**src/rtl/pipeline_stall_ctrl.sv**
```systemverilog
// Freeze/flush sequencer for the 5-stage pipeline: memory-latency stall, branch flush, RAW hazard bubble.
// Optional macro FORWARD_EN: a forwarding unit exists, so only load-use hazards stall.
module pipeline_stall_ctrl #(
    parameter int MEM_LATENCY = 4,
    parameter int REG_ADDR_W  = 4
) (
    input  logic                  clk,
    input  logic                  rst,
    input  logic [REG_ADDR_W-1:0] id_src1,
    input  logic [REG_ADDR_W-1:0] id_src2,
    input  logic                  id_two_src,
    input  logic                  id_uses_src1,
    input  logic                  exe_wb_en,
    input  logic [REG_ADDR_W-1:0] exe_dest,
    input  logic                  exe_mem_r_en,
    input  logic                  mem_wb_en,
    input  logic [REG_ADDR_W-1:0] mem_dest,
    input  logic                  mem_req,
    input  logic                  branch_taken,
    output logic                  pc_freeze,
    output logic                  if_id_freeze,
    output logic                  if_id_flush,
    output logic                  id_exe_freeze,
    output logic                  id_exe_flush,
    output logic                  exe_mem_freeze,
    output logic                  mem_busy
);
    localparam int              CW       = $clog2(MEM_LATENCY + 1);
    localparam bit              MULTI    = (MEM_LATENCY > 1);
    localparam logic [CW-1:0]   LOAD_CNT = (MEM_LATENCY >= 2) ? CW'(MEM_LATENCY - 2) : '0;

    typedef enum logic [1:0] {IDLE, BUSY, DONE} state_t;

    state_t          state_q, state_d;
    logic [CW-1:0]   cnt_q, cnt_d;
    logic            mem_stall;
    logic            hazard;

    always_ff @(posedge clk) begin
        if (!rst) begin
            state_q <= IDLE;
            cnt_q   <= '0;
        end else begin
            state_q <= state_d;
            cnt_q   <= cnt_d;
        end
    end

    // DONE is the release cycle: mem_req still shows the finished access, so it is ignored.
    always_comb begin
        state_d   = state_q;
        cnt_d     = cnt_q;
        mem_stall = 1'b0;
        case (state_q)
            IDLE: begin
                if (mem_req && MULTI) begin
                    mem_stall = 1'b1;
                    cnt_d     = LOAD_CNT;
                    state_d   = (LOAD_CNT == '0) ? DONE : BUSY;
                end
            end
            BUSY: begin
                mem_stall = 1'b1;
                cnt_d     = cnt_q - 1'b1;
                if (cnt_q <= CW'(1)) state_d = DONE;
            end
            DONE:    state_d = IDLE;
            default: state_d = IDLE;
        endcase
    end

`ifdef FORWARD_EN
    logic unused_mem_wb;
    assign unused_mem_wb = ^{mem_wb_en, mem_dest};

    assign hazard = exe_mem_r_en & exe_wb_en &
                    ((id_uses_src1 & (id_src1 == exe_dest)) |
                     (id_two_src   & (id_src2 == exe_dest)));
`else
    logic unused_ld;
    assign unused_ld = exe_mem_r_en;

    assign hazard = (id_uses_src1 & exe_wb_en & (id_src1 == exe_dest)) |
                    (id_uses_src1 & mem_wb_en & (id_src1 == mem_dest)) |
                    (id_two_src   & exe_wb_en & (id_src2 == exe_dest)) |
                    (id_two_src   & mem_wb_en & (id_src2 == mem_dest));
`endif

    // A frozen pipeline keeps branch/hazard inputs alive, so they are simply re-seen after release.
    always_comb begin
        pc_freeze      = 1'b0;
        if_id_freeze   = 1'b0;
        if_id_flush    = 1'b0;
        id_exe_freeze  = 1'b0;
        id_exe_flush   = 1'b0;
        exe_mem_freeze = 1'b0;
        mem_busy       = 1'b0;
        if (rst) begin
            if (mem_stall) begin
                pc_freeze      = 1'b1;
                if_id_freeze   = 1'b1;
                id_exe_freeze  = 1'b1;
                exe_mem_freeze = 1'b1;
                mem_busy       = 1'b1;
            end else if (branch_taken) begin
                if_id_flush    = 1'b1;
                id_exe_flush   = 1'b1;
            end else if (hazard) begin
                pc_freeze      = 1'b1;
                if_id_freeze   = 1'b1;
                id_exe_flush   = 1'b1;
            end
        end
    end
endmodule

```
**config.mk**
```make
export PLATFORM = asap7
export DESIGN_NAME = pipeline_stall_ctrl
export DESIGN_NICKNAME = d
export VERILOG_FILES = /design/src/rtl/pipeline_stall_ctrl.sv
export SDC_FILE = /design/constraint.sdc
export NUM_CORES = 1
export LEC_CHECK = 0
export ABC_AREA = 1
export BUFFER_PORTS_ARGS = -buffer_cell BUFx4_ASAP7_75t_R
export CORE_MARGIN = 1
export CORE_UTILIZATION = 40
export CORNER = BC
export DETAILED_ROUTE_END_ITERATION = 10
export PLACE_DENSITY = 0.75
export SLEW_MARGIN = 20
export SYNTH_ARGS = -nofsm -noshare
export SYNTH_HDL_FRONTEND = slang
export SYNTH_SLANG_ARGS = --single-unit
export TNS_END_PERCENT = 50
```
**constraint.sdc**
```tcl
# times in ps, capacitances in fF
create_clock -name clk -period 240 [get_ports clk]
set_input_delay 12 -clock clk [delete_from_list [all_inputs] [get_ports clk]]
set_output_delay 12 -clock clk [all_outputs]
set_load 1 [all_outputs]
```
**asap7_excerpts/config.mk**
```make
# Some lines of asap7/config.mk
# The design's config.mk overrides what is set with ?=.
export DONT_USE_CELLS          = *x1p*_ASAP7* *xp*_ASAP7*
export DONT_USE_CELLS          += SDF* ICG*
export IO_PLACER_H             ?= M4
export IO_PLACER_V             ?= M5
export MIN_ROUTING_LAYER       ?= M2
export MIN_CLK_ROUTING_LAYER   ?= M4
export MAX_ROUTING_LAYER       ?= M7
```
**asap7_excerpts/tech.lef**
```lef
# Some lines of asap7/lef/asap7_tech_1x_201209.lef
LAYER M1
  TYPE ROUTING ;
  DIRECTION VERTICAL ;
  PITCH 0.036 ;
  WIDTH 0.018 ;
END M1
LAYER M2
  TYPE ROUTING ;
  DIRECTION HORIZONTAL ;
  WIDTH 0.018 ;
  PITCH 0.045 0.036 ;
END M2
LAYER M3
  TYPE ROUTING ;
  DIRECTION VERTICAL ;
  PITCH 0.036 ;
  WIDTH 0.018 ;
END M3
LAYER M4
  TYPE ROUTING ;
  DIRECTION HORIZONTAL ;
  PITCH 0.048 ;
  WIDTH 0.024 ;
END M4
LAYER M5
  TYPE ROUTING ;
  DIRECTION VERTICAL ;
  PITCH 0.048 ;
  WIDTH 0.024 ;
END M5
LAYER M6
  TYPE ROUTING ;
  DIRECTION HORIZONTAL ;
  PITCH 0.064 ;
  WIDTH 0.032 ;
END M6
LAYER M7
  TYPE ROUTING ;
  DIRECTION VERTICAL ;
  PITCH 0.064 ;
  WIDTH 0.032 ;
  TYPE ROUTING ;
  DIRECTION VERTICAL ;
END M7
# Some lines of asap7/lef/asap7sc7p5t_28_R_1x_220121a.lef
SITE asap7sc7p5t
  CLASS CORE ;
  SIZE 0.054 BY 0.270 ;
END asap7sc7p5t
```
**asap7_excerpts/setRC.tcl**
```tcl
# Some lines of asap7/setRC.tcl
# Resistance in kohm and capacitance in fF, per um of wire. Final timing uses extracted values instead.
set_layer_rc -layer M2 -resistance 4.62311E-02 -capacitance 1.84542E-01
set_layer_rc -layer M3 -resistance 3.63251E-02 -capacitance 1.53955E-01
set_layer_rc -layer M4 -resistance 2.03083E-02 -capacitance 1.89434E-01
set_layer_rc -layer M5 -resistance 1.93005E-02 -capacitance 1.71593E-01
set_layer_rc -layer M6 -resistance 1.18619E-02 -capacitance 1.76146E-01
set_layer_rc -layer M7 -resistance 1.25311E-02 -capacitance 1.47030E-01
set_wire_rc -signal -resistance 3.23151E-02 -capacitance 1.73323E-01
set_wire_rc -clock -resistance 5.13971E-02 -capacitance 1.44549E-01
```
**asap7_excerpts/cells.lib**
```liberty
/* Parts of the Liberty data used for synthesis and timing (excerpt, values as in the source). It
   holds, for a selection of cell families, the type with the most total area after synthesis of run
   1. Some cells of the worst setup path after layout of run 1 are included. Delay tables are given
   for some arcs of that path, cut to the rows and columns near its slews and loads. Units and
   nominal conditions, the same in each file, are given once. Everything else is left out. */
/* asap7/lib/NLDM/asap7sc7p5t_INVBUF_RVT_FF_nldm_220122.lib.gz */
library (asap7sc7p5t_INVBUF_RVT_FF_nldm_211120) {
  delay_model : table_lookup;
  capacitive_load_unit (1,ff);
  leakage_power_unit : "1pW";
  time_unit : "1ps";
  voltage_unit : "1V";
  nom_temperature : 0;
  nom_voltage : 0.77;
  operating_conditions (PVT_0P77V_0C) {
    process : 1;
    temperature : 0;
    voltage : 0.77;
  }
  lu_table_template (delay_template_7x7_x1) {
    variable_1 : input_net_transition;
    variable_2 : total_output_net_capacitance;
  }
  cell (INVx1_ASAP7_75t_R) {
    area : 0.04374;
    pin (Y) {
      direction : output;
      function : "!A";
      timing () {
        related_pin : "A";
        timing_sense : negative_unate;
        timing_type : combinational;
        cell_fall (delay_template_7x7_x1) {
          index_1 ("10, 20, 40");
          index_2 ("0.72, 1.44, 2.88");
          values ( \
            "5.91043, 7.93671, 11.3697", \
            "7.4414, 10.1602, 14.3589", \
            "9.35102, 13.0167, 18.6943" \
          );
        }
      }
    }
    pin (A) {
      direction : input;
      capacitance : 0.683716;
      rise_capacitance : 0.683678;
      fall_capacitance : 0.683716;
    }
  }
}
/* asap7/lib/NLDM/asap7sc7p5t_OA_RVT_FF_nldm_211120.lib.gz */
library (asap7sc7p5t_OA_RVT_FF_nldm_211120) {
  lu_table_template (delay_template_7x7_x1) {
    variable_1 : input_net_transition;
    variable_2 : total_output_net_capacitance;
  }
  cell (OAI21x1_ASAP7_75t_R) {
    area : 0.11664;
    pin (Y) {
      direction : output;
      function : "(!A1 * !A2) + (!B)";
      timing () {
        related_pin : "A2";
        timing_sense : negative_unate;
        timing_type : combinational;
        cell_rise (delay_template_7x7_x1) {
          index_1 ("10, 20");
          index_2 ("1.44, 2.88, 5.76");
          values ( \
            "10.7015, 14.4116, 21.754", \
            "12.7978, 16.8088, 24.1873" \
          );
        }
      }
    }
    pin (A1) {
      direction : input;
      capacitance : 1.23921;
      rise_capacitance : 1.23921;
      fall_capacitance : 1.22492;
    }
    pin (A2) {
      direction : input;
      capacitance : 1.07892;
      rise_capacitance : 1.07761;
      fall_capacitance : 1.07892;
    }
    pin (B) {
      direction : input;
      capacitance : 1.37889;
      rise_capacitance : 1.37827;
      fall_capacitance : 1.37889;
    }
  }
}
/* asap7/lib/NLDM/asap7sc7p5t_SIMPLE_RVT_FF_nldm_211120.lib.gz */
library (asap7sc7p5t_SIMPLE_RVT_FF_nldm_250407) {
  lu_table_template (delay_template_7x7) {
    variable_1 : input_net_transition;
    variable_2 : total_output_net_capacitance;
  }
  cell (NOR2x1_ASAP7_75t_R) {
    area : 0.08748;
    cell_leakage_power : 45.8729;
    leakage_power () {
      value : 45.8729;
    }
    pin (Y) {
      direction : output;
      function : "(!A * !B)";
      timing () {
        related_pin : "B";
        timing_sense : negative_unate;
        timing_type : combinational;
        cell_fall (delay_template_7x7) {
          index_1 ("20, 40");
          index_2 ("1.44, 2.88, 5.76, 11.52");
          values ( \
            "11.4265, 15.6103, 22.5113, 35.9617", \
            "14.5169, 20.0074, 28.5541, 42.3803" \
          );
        }
      }
    }
    pin (A) {
      direction : input;
      capacitance : 1.08944;
      rise_capacitance : 1.05275;
      fall_capacitance : 1.08944;
    }
    pin (B) {
      direction : input;
      capacitance : 1.10419;
      rise_capacitance : 1.10419;
      fall_capacitance : 1.10223;
    }
  }
  cell (XOR2x2_ASAP7_75t_R) {
    area : 0.16038;
    cell_leakage_power : 157.72;
    leakage_power () {
      value : 157.72;
    }
    pin (Y) {
      direction : output;
      function : "(A * !B) + (!A * B)";
    }
    pin (A) {
      direction : input;
      capacitance : 0.995826;
      rise_capacitance : 0.918719;
      fall_capacitance : 0.995826;
    }
    pin (B) {
      direction : input;
      capacitance : 1.08174;
      rise_capacitance : 1.08174;
      fall_capacitance : 1.0752;
    }
  }
}
/* asap7/lib/NLDM/asap7sc7p5t_SEQ_RVT_FF_nldm_220123.lib */
library (asap7sc7p5t_SEQ_RVT_FF_nldm_220123) {
  lu_table_template (delay_template_7x7) {
    variable_1 : input_net_transition;
    variable_2 : total_output_net_capacitance;
  }
  cell (DFFHQNx1_ASAP7_75t_R) {
    area : 0.2916;
    leakage_power () {
      value : 150.698;
    }
    pin (QN) {
      direction : output;
      function : "IQN";
      timing () {
        related_pin : "CLK";
        timing_sense : non_unate;
        timing_type : rising_edge;
        cell_rise (delay_template_7x7) {
          index_1 ("5, 10");
          index_2 ("2.88, 5.76, 11.52");
          values ( \
            "42.5329, 51.6495, 67.6078", \
            "44.0722, 53.2093, 69.1807" \
          );
        }
      }
    }
    pin (CLK) {
      direction : input;
      capacitance : 0.52201;
      rise_capacitance : 0.517449;
      fall_capacitance : 0.52201;
    }
    pin (D) {
      direction : input;
      capacitance : 0.62135;
      rise_capacitance : 0.62135;
      fall_capacitance : 0.619256;
    }
    ff (IQN,IQNN) {
      clocked_on : "CLK";
      next_state : "!D";
    }
  }
}
```
# [Yosys cells after proc, flatten, opt, wreduce, memory -nomap -nowiden]
# Index checks and enable logic that the tools add are counted.
[classes] add_sub_neg=1 n_mul=0 div_mod_pow=0 magnitude_cmp=1 n_eq_ne=7 shifts=0 mux=19 bitwise_logic=11 reduce_logical=4
[ops] operator="4-bit equality test" n=4
[ops] operator="1-bit two-way mux" n=13
[ops] operator="1-bit bitwise AND" n=8
[ops] operator="3-bit case mux with 2 select lines" n=1
[ops] operator="2-bit two-way mux" n=2
[ops] operator="2-bit != test (second input constant)" n=2
[ops] operator="2-bit case mux with 2 select lines" n=1
[ops] operator="2-bit AND reduction" n=2
[ops] operator="3-bit by 1-bit <= comparator with 1-bit output (second input constant)" n=1
[ops] operator="3-bit two-way mux" n=1
[ops] operator="1-bit bitwise OR" n=3
[ops] operator="3-bit by 1-bit subtractor with 3-bit output (second input constant)" n=1
[ops] operator="2-bit by 1-bit equality test with 1-bit output (second input constant)" n=1
[ops] operator="2-bit zero test" n=1
[ops] operator="1-bit case mux with 2 select lines" n=1
[ops] operator="2-bit nonzero test" n=1
[word_totals] regBits=5 latchBits=0 ramBits=0 mem_bits_ro=0 in_bits=25 output_inout_bits=7 word_cells=45 mem_count=0

# [Longest topological paths before layout]
# Gate-level depths: netlist of run 1.
[logic_depth] word_depth=9 depth_mapped=7 ltp_nobuf=6

# [Worst setup path after synthesis of run 1]
# Ideal clock, no wire load.
[synth_path] kind="reg2out" startpoint="register state_q[0]" endpoint="output port pc_freeze" arrival_time_ps=127.2 t_required_ps=228.0 setup_slack_ps=100.8 path_stages_with_launch=7 path_buffers=1 path_cell_list="DFFHQNx1 > INVx1 > OAI21x1 > NOR2x1 > INVx1 > NAND2x1 > BUFx2"
[synth_via] elab_chain_cells=4 word_cells_on_any_way=5 classes_between="1 x eq/ne; 3 x mux; 1 x reduce/logical"
[synth_lines] item="start: declaration" line_no="34" text="state_t state_q, state_d;"
[synth_lines] item="start signal: assignment" line_no="44" text="state_q <= state_d;"
[synth_lines] item="2-bit by 1-bit equality test with 1-bit output or 2-bit zero test (tied branches)" line_no="54" text="case (state_q)"
[synth_lines] item="1-bit case mux with 2 select lines *" line_no="54"
[synth_lines] item="1-bit two-way mux * (2 in series)"
[synth_lines] item="end: declaration" line_no="20" text="output logic pc_freeze,"
# Every way passes the cells marked *; elsewhere a longest branch is shown, timed or not.

# [Worst setup path after layout of run 1]
[layout_path] startpoint="register state_q[0]" endpoint="output port if_id_freeze"
[layout_via] elab_chain_cells=4 word_cells_on_any_way=5 classes_between="1 x eq/ne; 3 x mux; 1 x reduce/logical"
[layout_lines] item="2-bit by 1-bit equality test with 1-bit output or 2-bit zero test (tied branches)" line_no="54"
[layout_lines] item="1-bit case mux with 2 select lines *" line_no="54"
[layout_lines] item="1-bit two-way mux *" line_no="99" text="if (mem_stall) begin"
[layout_lines] item="1-bit two-way mux *" line_no="98" text="if (rst) begin"
[layout_lines] item="end: declaration" line_no="21" text="output logic if_id_freeze,"
# Marks and branches as above.

# [The excerpt's cells in the synthesized netlist of run 1]
[synth_cell_usage] lib_cell="DFFHQNx1" n=5 area_um2=1.458
[synth_cell_usage] lib_cell="XOR2x2" n=9 area_um2=1.443
[synth_cell_usage] lib_cell="NOR2x1" n=11 area_um2=0.962
[synth_cell_usage] lib_cell="OAI21x1" n=4 area_um2=0.467
[synth_cell_usage] lib_cell="INVx1" n=8 area_um2=0.350
[synth_cell_usage] lib_cell="other types (13)" n=34 area_um2=4.068
[synth_cell_usage] lib_cell="all cells" n=71 area_um2=8.748

# [Worst setup path after layout of run 1, arc by arc]
# Loads are pin plus wire capacitance. Wire resistance can move a delay away from a plain table lookup.
[layout_path_start] kind="reg2out" launch_clock_arrival_ps=26.1
[layout_arcs] lib_cell="DFFHQNx1" arc="CLK->QN" edge_in_out="rise->rise" input_wire_delay_ps=0.0 in_slew_ps=9.0 load_fF=3.99 arc_delay_ps=47.2 out_arrival_ps=73.3
[layout_arcs] lib_cell="INVx1" arc="A->Y" edge_in_out="rise->fall" input_wire_delay_ps=0.3 in_slew_ps=33.1 load_fF=1.11 arc_delay_ps=10.5 out_arrival_ps=84.1
[layout_arcs] lib_cell="OAI21x1" arc="A2->Y" edge_in_out="fall->rise" input_wire_delay_ps=0.1 in_slew_ps=12.9 load_fF=5.60 arc_delay_ps=21.8 out_arrival_ps=106.0
[layout_arcs] lib_cell="NOR2x1" arc="B->Y" edge_in_out="rise->fall" input_wire_delay_ps=0.5 in_slew_ps=38.6 load_fF=3.40 arc_delay_ps=21.1 out_arrival_ps=127.6
[layout_arcs] lib_cell="INVx1" arc="A->Y" edge_in_out="fall->rise" input_wire_delay_ps=0.2 in_slew_ps=26.3 load_fF=1.12 arc_delay_ps=11.3 out_arrival_ps=139.1
[layout_arcs] lib_cell="NAND2x1" arc="A->Y" edge_in_out="rise->fall" input_wire_delay_ps=0.1 in_slew_ps=13.5 load_fF=1.27 arc_delay_ps=8.2 out_arrival_ps=147.4
[layout_arcs] lib_cell="BUFx4" arc="A->Y" edge_in_out="fall->fall" input_wire_delay_ps=0.1 in_slew_ps=10.4 load_fF=1.18 arc_delay_ps=19.0 out_arrival_ps=166.5
[layout_path_end] arrival_time_ps=166.6 t_required_ps=228.0 setup_slack_ps=61.4

==> flow_metrics.tcl, run 1 <==
set metrics [dict create \
    status "finished clean" \
    seq_area_um2 1.46 \
    report.final.setup_viol 0 \
    ant_nets 0 \
    post_synth_main_area_contributors "DFFHQNx1, XOR2x2, NOR2x1" \
    period_needed_ps 179 \
    combPwrFrac_pct 48.3 \
    critPathSlowestCell "DFFHQNx1" \
    initial_utilization_pct 41.0 \
    area_delta_synth_final_pct 47.2 \
    worstPathCellList "INVx1, OAI21x1, NOR2x1, INVx1, NAND2x1, BUFx4" \
    ir_worst_vdd_uv 4830 \
    firstDrtPassIters 2 \
    vias 641 \
    p_int_mw 0.102 \
    synth_most_common_cell "NOR2x1" \
    critPathMaxStageDelay_ps 47 \
    critPathKind "reg -> out" \
    grt_usage_pct 4.91 \
    power_density_nw_per_um2 11500 \
    synth_fp_nets 96 \
    clockBufferDepth 2 \
    num_antenna_cells 0 \
    timing.fmax_mhz 5600 \
    fillers 136 \
    fin_skew_ps 1.20 \
    synthArstFlopShare_pct 0 \
    htreeDepth 1 \
    yosys.area_share.simple_pct 33.5 \
    detail_route.wl_per_cell_um 1.13 \
    core_area_um2 21.3 \
    die_w_um 6.68 \
    pre_cts_slack_ps 89.3 \
    synthTopCellsByCount "NOR2x1, XOR2x2, INVx1, NAND2x1, DFFHQNx1" \
    grt_pass1_wl_um 275 \
    grt_pass1_vias 696 \
    relSlewSlack_pct 87.9 \
    synth.yosys.warnings 1 \
    row_count 17 \
    routabilityCongestion 0.485 \
    final.setup.tns_ps 0 \
    worst_pin_slew_ps 38.6 \
    required_ps 228 \
    clock-sinks 5 \
    hold_class "in -> reg" \
    synthesis.area_um2 8.75 \
    nets 128 \
    clockRootBuffer "BUFx2" \
    multi_input_area_um2 6.72 \
    rsz0062_at_grt "no" \
    cts_made_buffers 3 \
    yosysTopAreaCellShare_pct 16.7 \
    design.die.area_um2 44.6 \
    finalMaxSlewViolations 0 \
    drive_gt1_share_pct 52.9 \
    critPathArrivalTime_ps 167 \
    portBuffers 30 \
    grt_max_degree 7 \
    swShare_pct 30.6 \
    synth_comb_area_leader "simple AND/OR/NAND/NOR gates" \
    cp_max_fo 6 \
    min_period_over_period_pct 74.4 \
    clk_latency_ps 26 \
    synth.avg_cell_area_um2 0.123 \
    fp.dieH_um 6.68 \
    p_seq_share_pct 28.2 \
    postSynthCellCount 71 \
    synth_compound_area_share_pct 13.5 \
    path_common_cell "INVx1" \
    maxCapViolCount 0 \
    drc_errors 0 \
    synthAdderAreaFrac_pct 0 \
    boundaryPins 32 \
    p_leak_nw 8.54 \
    switchingPower_mw 0.0451 \
    synthDistinctLibCells 18 \
    yosys.area.top_type "DFFHQNx1" \
    hold_buffers 0 \
    overflow 0 \
    endpoint_kind "primary output" \
    cts_resized 0 \
    cts_tree "built" \
    cp-start-kind "flip-flop" \
    final-hold-violation-count 0 \
    synth_seq_cells 5 \
    ys_seq_area_share_pct 16.7 \
    drt_iter0_markers 3 \
    clk_pin_slew_worst_paths_ps 9 \
    clock_power_share_pct 23.5 \
    cts_post_setup_buffers_inserted 0 \
    synth_top_flop_cell "DFFHQNx1" \
    via_per_inst 4.71 \
    place_hpwl_um 147 \
    synth_xor_area_share_pct 29.8 \
    wirelength_um 153 \
    final.setup.worst_slack_ps 61.4 \
]
metal layers:
metal,wire [um],part of all wire [%],global-route usage [%]
M2,52,34,9.04
M4,21,14,3.50
M7,0,0,0
M6,0,0,0
M5,10,6.5,2.79
M3,68,44,9.07
kinds of logic (layout without fill, tap and decap cells):
| group | Yosys count | after routing |
|---|---|---|
| compound gates | 11 | 11 |
| xor+xnor | 16 | 16 |
| buf+inv | 11 | 42 |
| flops | 5 | 5 |
| simple gates | 28 | 28 |
final cells by class:
type                    instances  area share, %
flip-flops and latches          5           11.3
clock buffers                   4           2.27
repair buffers                 30           23.8
well taps                      34           7.70
multi-input cells              55           52.2
inverters                       8           2.72
cells in the final DEF, fill, tap and decap left out:
cell type	Yosys	final
XOR2x1	3	3
AND4x1	1	1
DFFHQNx1	5	5
XNOR2x2	4	4
XOR2x2	9	9
AND2x2	2	2
NAND2x2	1	1
NOR2x1	11	11
BUFx2	3	4
NAND3x1	4	4
BUFx4	0	30
OA21x2	1	1
INVx1	8	8
AND3x4	1	1
OAI21x1	4	4
AOI21x1	1	1
OA211x2	2	2
AO21x1	3	3
NAND2x1	8	8
through the flow:
| step | total power [mW] | cells | instance area (um^2) | util (%) | hold WS, ps |
|---|---|---|---|---|---|
| final | 0.147 | 136 | 12.9 | 60.4 | 8.98 |
| after global placement | 0.113 | 132 | 12.6 | 59.0 | 35.3 |
| after global routing | 0.153 | 136 | 12.9 | 60.4 | 7.31 |
| after detailed placement | 0.114 | 132 | 12.6 | 59.0 | 35.7 |
| after CTS | 0.149 | 136 | 12.9 | 60.4 | 8.00 |
| after floorplan | 0.0877 | 71 | 8.75 | - | 13.0 |
path summary, 6_finish.rpt:
kind               from            to  depth (start not counted)  slack [ps]
max          state_q[0]  if_id_freeze                          6          61
min                 rst    state_q[1]                          2           9
min reg2reg    cnt_q[1]    state_q[1]                          1          46
max reg2reg  state_q[0]      cnt_q[2]                          4         108
power by group through the flow:
stage                     combinational [mW]  sequential, mW  clock, mW
after floorplan                       0.0458          0.0419          0
after global placement                0.0709          0.0424          0
after detailed placement              0.0716          0.0424          0
after CTS                             0.0718          0.0417     0.0351
after global routing                  0.0742          0.0418     0.0372
final                                 0.0712          0.0416     0.0347
critical path: cells and delay by family (launching register included):
kind / cells / cell delay (ps)
buffers and inverters: 3 / 41
and+or+nand+nor: 2 / 29
DFF: 1 / 47
AOI/OAI and AO/OA: 1 / 22
flip-flops by register name, summed over array words and instances, names as in the netlist:
register and count:
state_q 2, cnt_q 3
Note: power is estimated with default switching activity, not from simulation.
==> inputs of run 2 (changes only) <==
- ABC_AREA: 1 -> 0
- PLACE_DENSITY: 0.75 -> 0.8
- clock period: 240 -> 160 ps (I/O delays scaled with it)
==> run 2 against run 1 <==
  * Worst hold slack got worse by 2.5 ps
  * Sequential cell count did not move
  * Largest cell class unchanged
  * Die area fell by 9.7%
  * Critical path depth fell by 1
==> flow_metrics.tcl, run 2 <==
set metrics [dict create \
    status "finished clean" \
    path_delay_family "flip-flops" \
    cts_made_buffers 3 \
    worstPathCellList "INVx1, OA21x2, AND2x4, AO21x1, BUFx4" \
    clockBufferDepth 2 \
    required_ps 152 \
    detail_route.wl_per_cell_um 1.39 \
    critPathMaxStageDelay_ps 40 \
    r2r-end "cnt_q[2]" \
    synth_seq_cells 5 \
    fin_skew_ps 1.15 \
    largest_reg_flops 3 \
    wl_m2_um 59 \
    reg2regPathDepth 4 \
    yosys.area.top_type "DFFHQNx1" \
    drt_iter0_markers 22 \
    maxCapViolCount 0 \
    clock-sinks 5 \
    drc_errors 0 \
    route.m3.wl_um 72 \
    via_per_inst 5.61 \
    final_cell_mix "BUFx4, INVx1, XNOR2x2" \
    finalMaxSlewViolations 0 \
    synth.yosys.warnings 1 \
    final_core_utilization_pct 69.4 \
    cp_max_fo 5 \
    largestRegisters "cnt_q x3, state_q x2" \
    hold_class "in -> reg" \
    yosys.area_share.simple_pct 22.0 \
    synth_xor_area_share_pct 15.1 \
    place_hpwl_um 158 \
    nets 128 \
    synthTopCellsByCount "INVx1, XNOR2x2, AND2x2, DFFHQNx1, OA211x2" \
    row_count 15 \
    hold_buffers 0 \
    yosysTopAreaCellShare_pct 19.3 \
    design_area_um2 12.0 \
    post_synth_main_area_contributors "DFFHQNx1, XNOR2x2, INVx1" \
    design.die.area_um2 40.3 \
    critPathKind "reg -> out" \
    min_from "rst" \
    grt_pass1_vias 764 \
    worstReg2RegStart "cnt_q[1]" \
    final_cells 132 \
    relSlewSlack_pct 87.9 \
    p_leak_nw 7.71 \
    grt_max_degree 9 \
    grt_pass1_wl_um 300 \
    die_w_um 6.35 \
    place_area_um2 11.4 \
    overflow 0 \
    synthesis.area_um2 7.55 \
    initial_utilization_pct 43.7 \
    worst_pin_slew_ps 38.7 \
    post-place-cells 125 \
    fp.dieH_um 6.35 \
    cp_num_buf_inv 2 \
    postSynthCellCount 67 \
    crit_start "state_q[0]" \
    synth_most_common_cell "INVx1" \
    power_density_nw_per_um2 17800 \
    synth_top_flop_cell "DFFHQNx1" \
    holdWs_ps 6.52 \
    clk_pin_slew_worst_paths_ps 9 \
    min_period_over_period_pct 98.1 \
    synthAdderAreaFrac_pct 0 \
    final.setup.tns_ps 0 \
    area_delta_synth_final_pct 58.7 \
    synthArstFlopShare_pct 0 \
    portBuffers 30 \
    wirelength_um 183 \
    synthDistinctLibCells 21 \
    core_area_um2 17.3 \
    clockRootBuffer "BUFx2" \
    report.final.setup_viol 0 \
    critPathArrivalTime_ps 149 \
    clk_latency_ps 26 \
    routabilityCongestion 0.483 \
    synth.avg_cell_area_um2 0.113 \
    critPathCapture "if_id_freeze" \
    cp.depth 5 \
    wl_m4_um 26 \
    final_common_cell "BUFx4" \
    synth_fp_nets 92 \
    synth_compound_area_share_pct 32.0 \
    ant_nets 0 \
    num_antenna_cells 0 \
    cts_tree "built" \
    ir_worst_vdd_uv 6210 \
    regMostFlops "cnt_q" \
    timing.fmax_mhz 6370 \
    synth_comb_area_leader "compound AO/OA/AOI/OAI gates" \
    critPathSlowestCell "DFFHQNx1" \
    period_needed_ps 157 \
    drive_gt1_share_pct 58.8 \
    grt_usage_pct 5.96 \
    firstDrtPassIters 2 \
    ys_seq_area_share_pct 19.3 \
    htreeDepth 1 \
    final-hold-violation-count 0 \
    vias 741 \
    boundaryPins 32 \
    r2r_slack_ps 31 \
    rsz0062_at_grt "yes" \
    cp-start-kind "flip-flop" \
    endpoint_kind "primary output" \
]
-- run 2: cell count changes after synthesis, moves of 3 or more --
cell / delta
NOR2x1: -11
XOR2x2: -9
INVx1: +7
NAND2x1: -5
NAND3x1: -4
AND2x2: +3
AND3x1: +3
AOI22x1: +3
OA211x2: +3
OA222x2: +3
XOR2x1: -3
-- run 2: final cells by class --
cell class | instances | area (um^2)
clock buffers | 4 | 0.292
well taps | 30 | 0.875
multi-input cells | 44 | 5.28
flip-flops and latches | 5 | 1.46
repair buffers | 34 | 3.43
fillers | 109 | 5.29
inverters | 15 | 0.656
-- run 2: repair_timing --
action                     in CTS  in global routing
setup endpoints to repair       3                  3
setup buffers                   1                  2
pin swaps                       0                  3
gates resized for setup         1                  1
-- run 2: cell families after synthesis --
family	after synthesis
and+or+nand+nor	18
DFF	5
buffers and inverters	18
xor gates and xnor gates	7
AOI/OAI and AO/OA	19
-- run 2: power breakdown --
group	total [mW]	leakage, nW	internal [mW]	switching, mW
Clock	0.0523	0.174	0.0327	0.0196
Sequential	0.0603	0.807	0.0546	0.00570
Combinational	0.101	6.73	0.0643	0.0368
-- run 2: worst min-delay path by stage --
| stage | end | slack [ps] | cells past startpoint |
|---|---|---|---|
| 5_1_grt | cnt_q[2] | 5 | 2 |
| 2_1_floorplan | cnt_q[2] | 11 | 1 |
| 4_1_cts | cnt_q[0] | 5 | 2 |
| 3_5_place_dp | cnt_q[0] | 34 | 2 |
| 6_report | cnt_q[0] | 7 | 2 |
| 3_3_place_gp | cnt_q[0] | 34 | 2 |
-- run 2: per-layer routing --
layer / part of all wire (%) / vias up / global-route usage (%)
M7: 0 / - / 0
M6: 0 / 0 / 0
M5: 14 / 0 / 6.43
M4: 14 / 19 / 3.40
M3: 39 / 61 / 9.07
M2: 32 / 356 / 11.3
M1: - / 305 / -
-- run 2: stage by stage --
step           power [mW]  worst slack [ps]
6_report            0.214              3.09
2_1_floorplan       0.116              18.7
3_5_place_dp        0.156              5.14
5_1_grt             0.221             -2.06
3_3_place_gp        0.155              5.89
4_1_cts             0.210             0.570
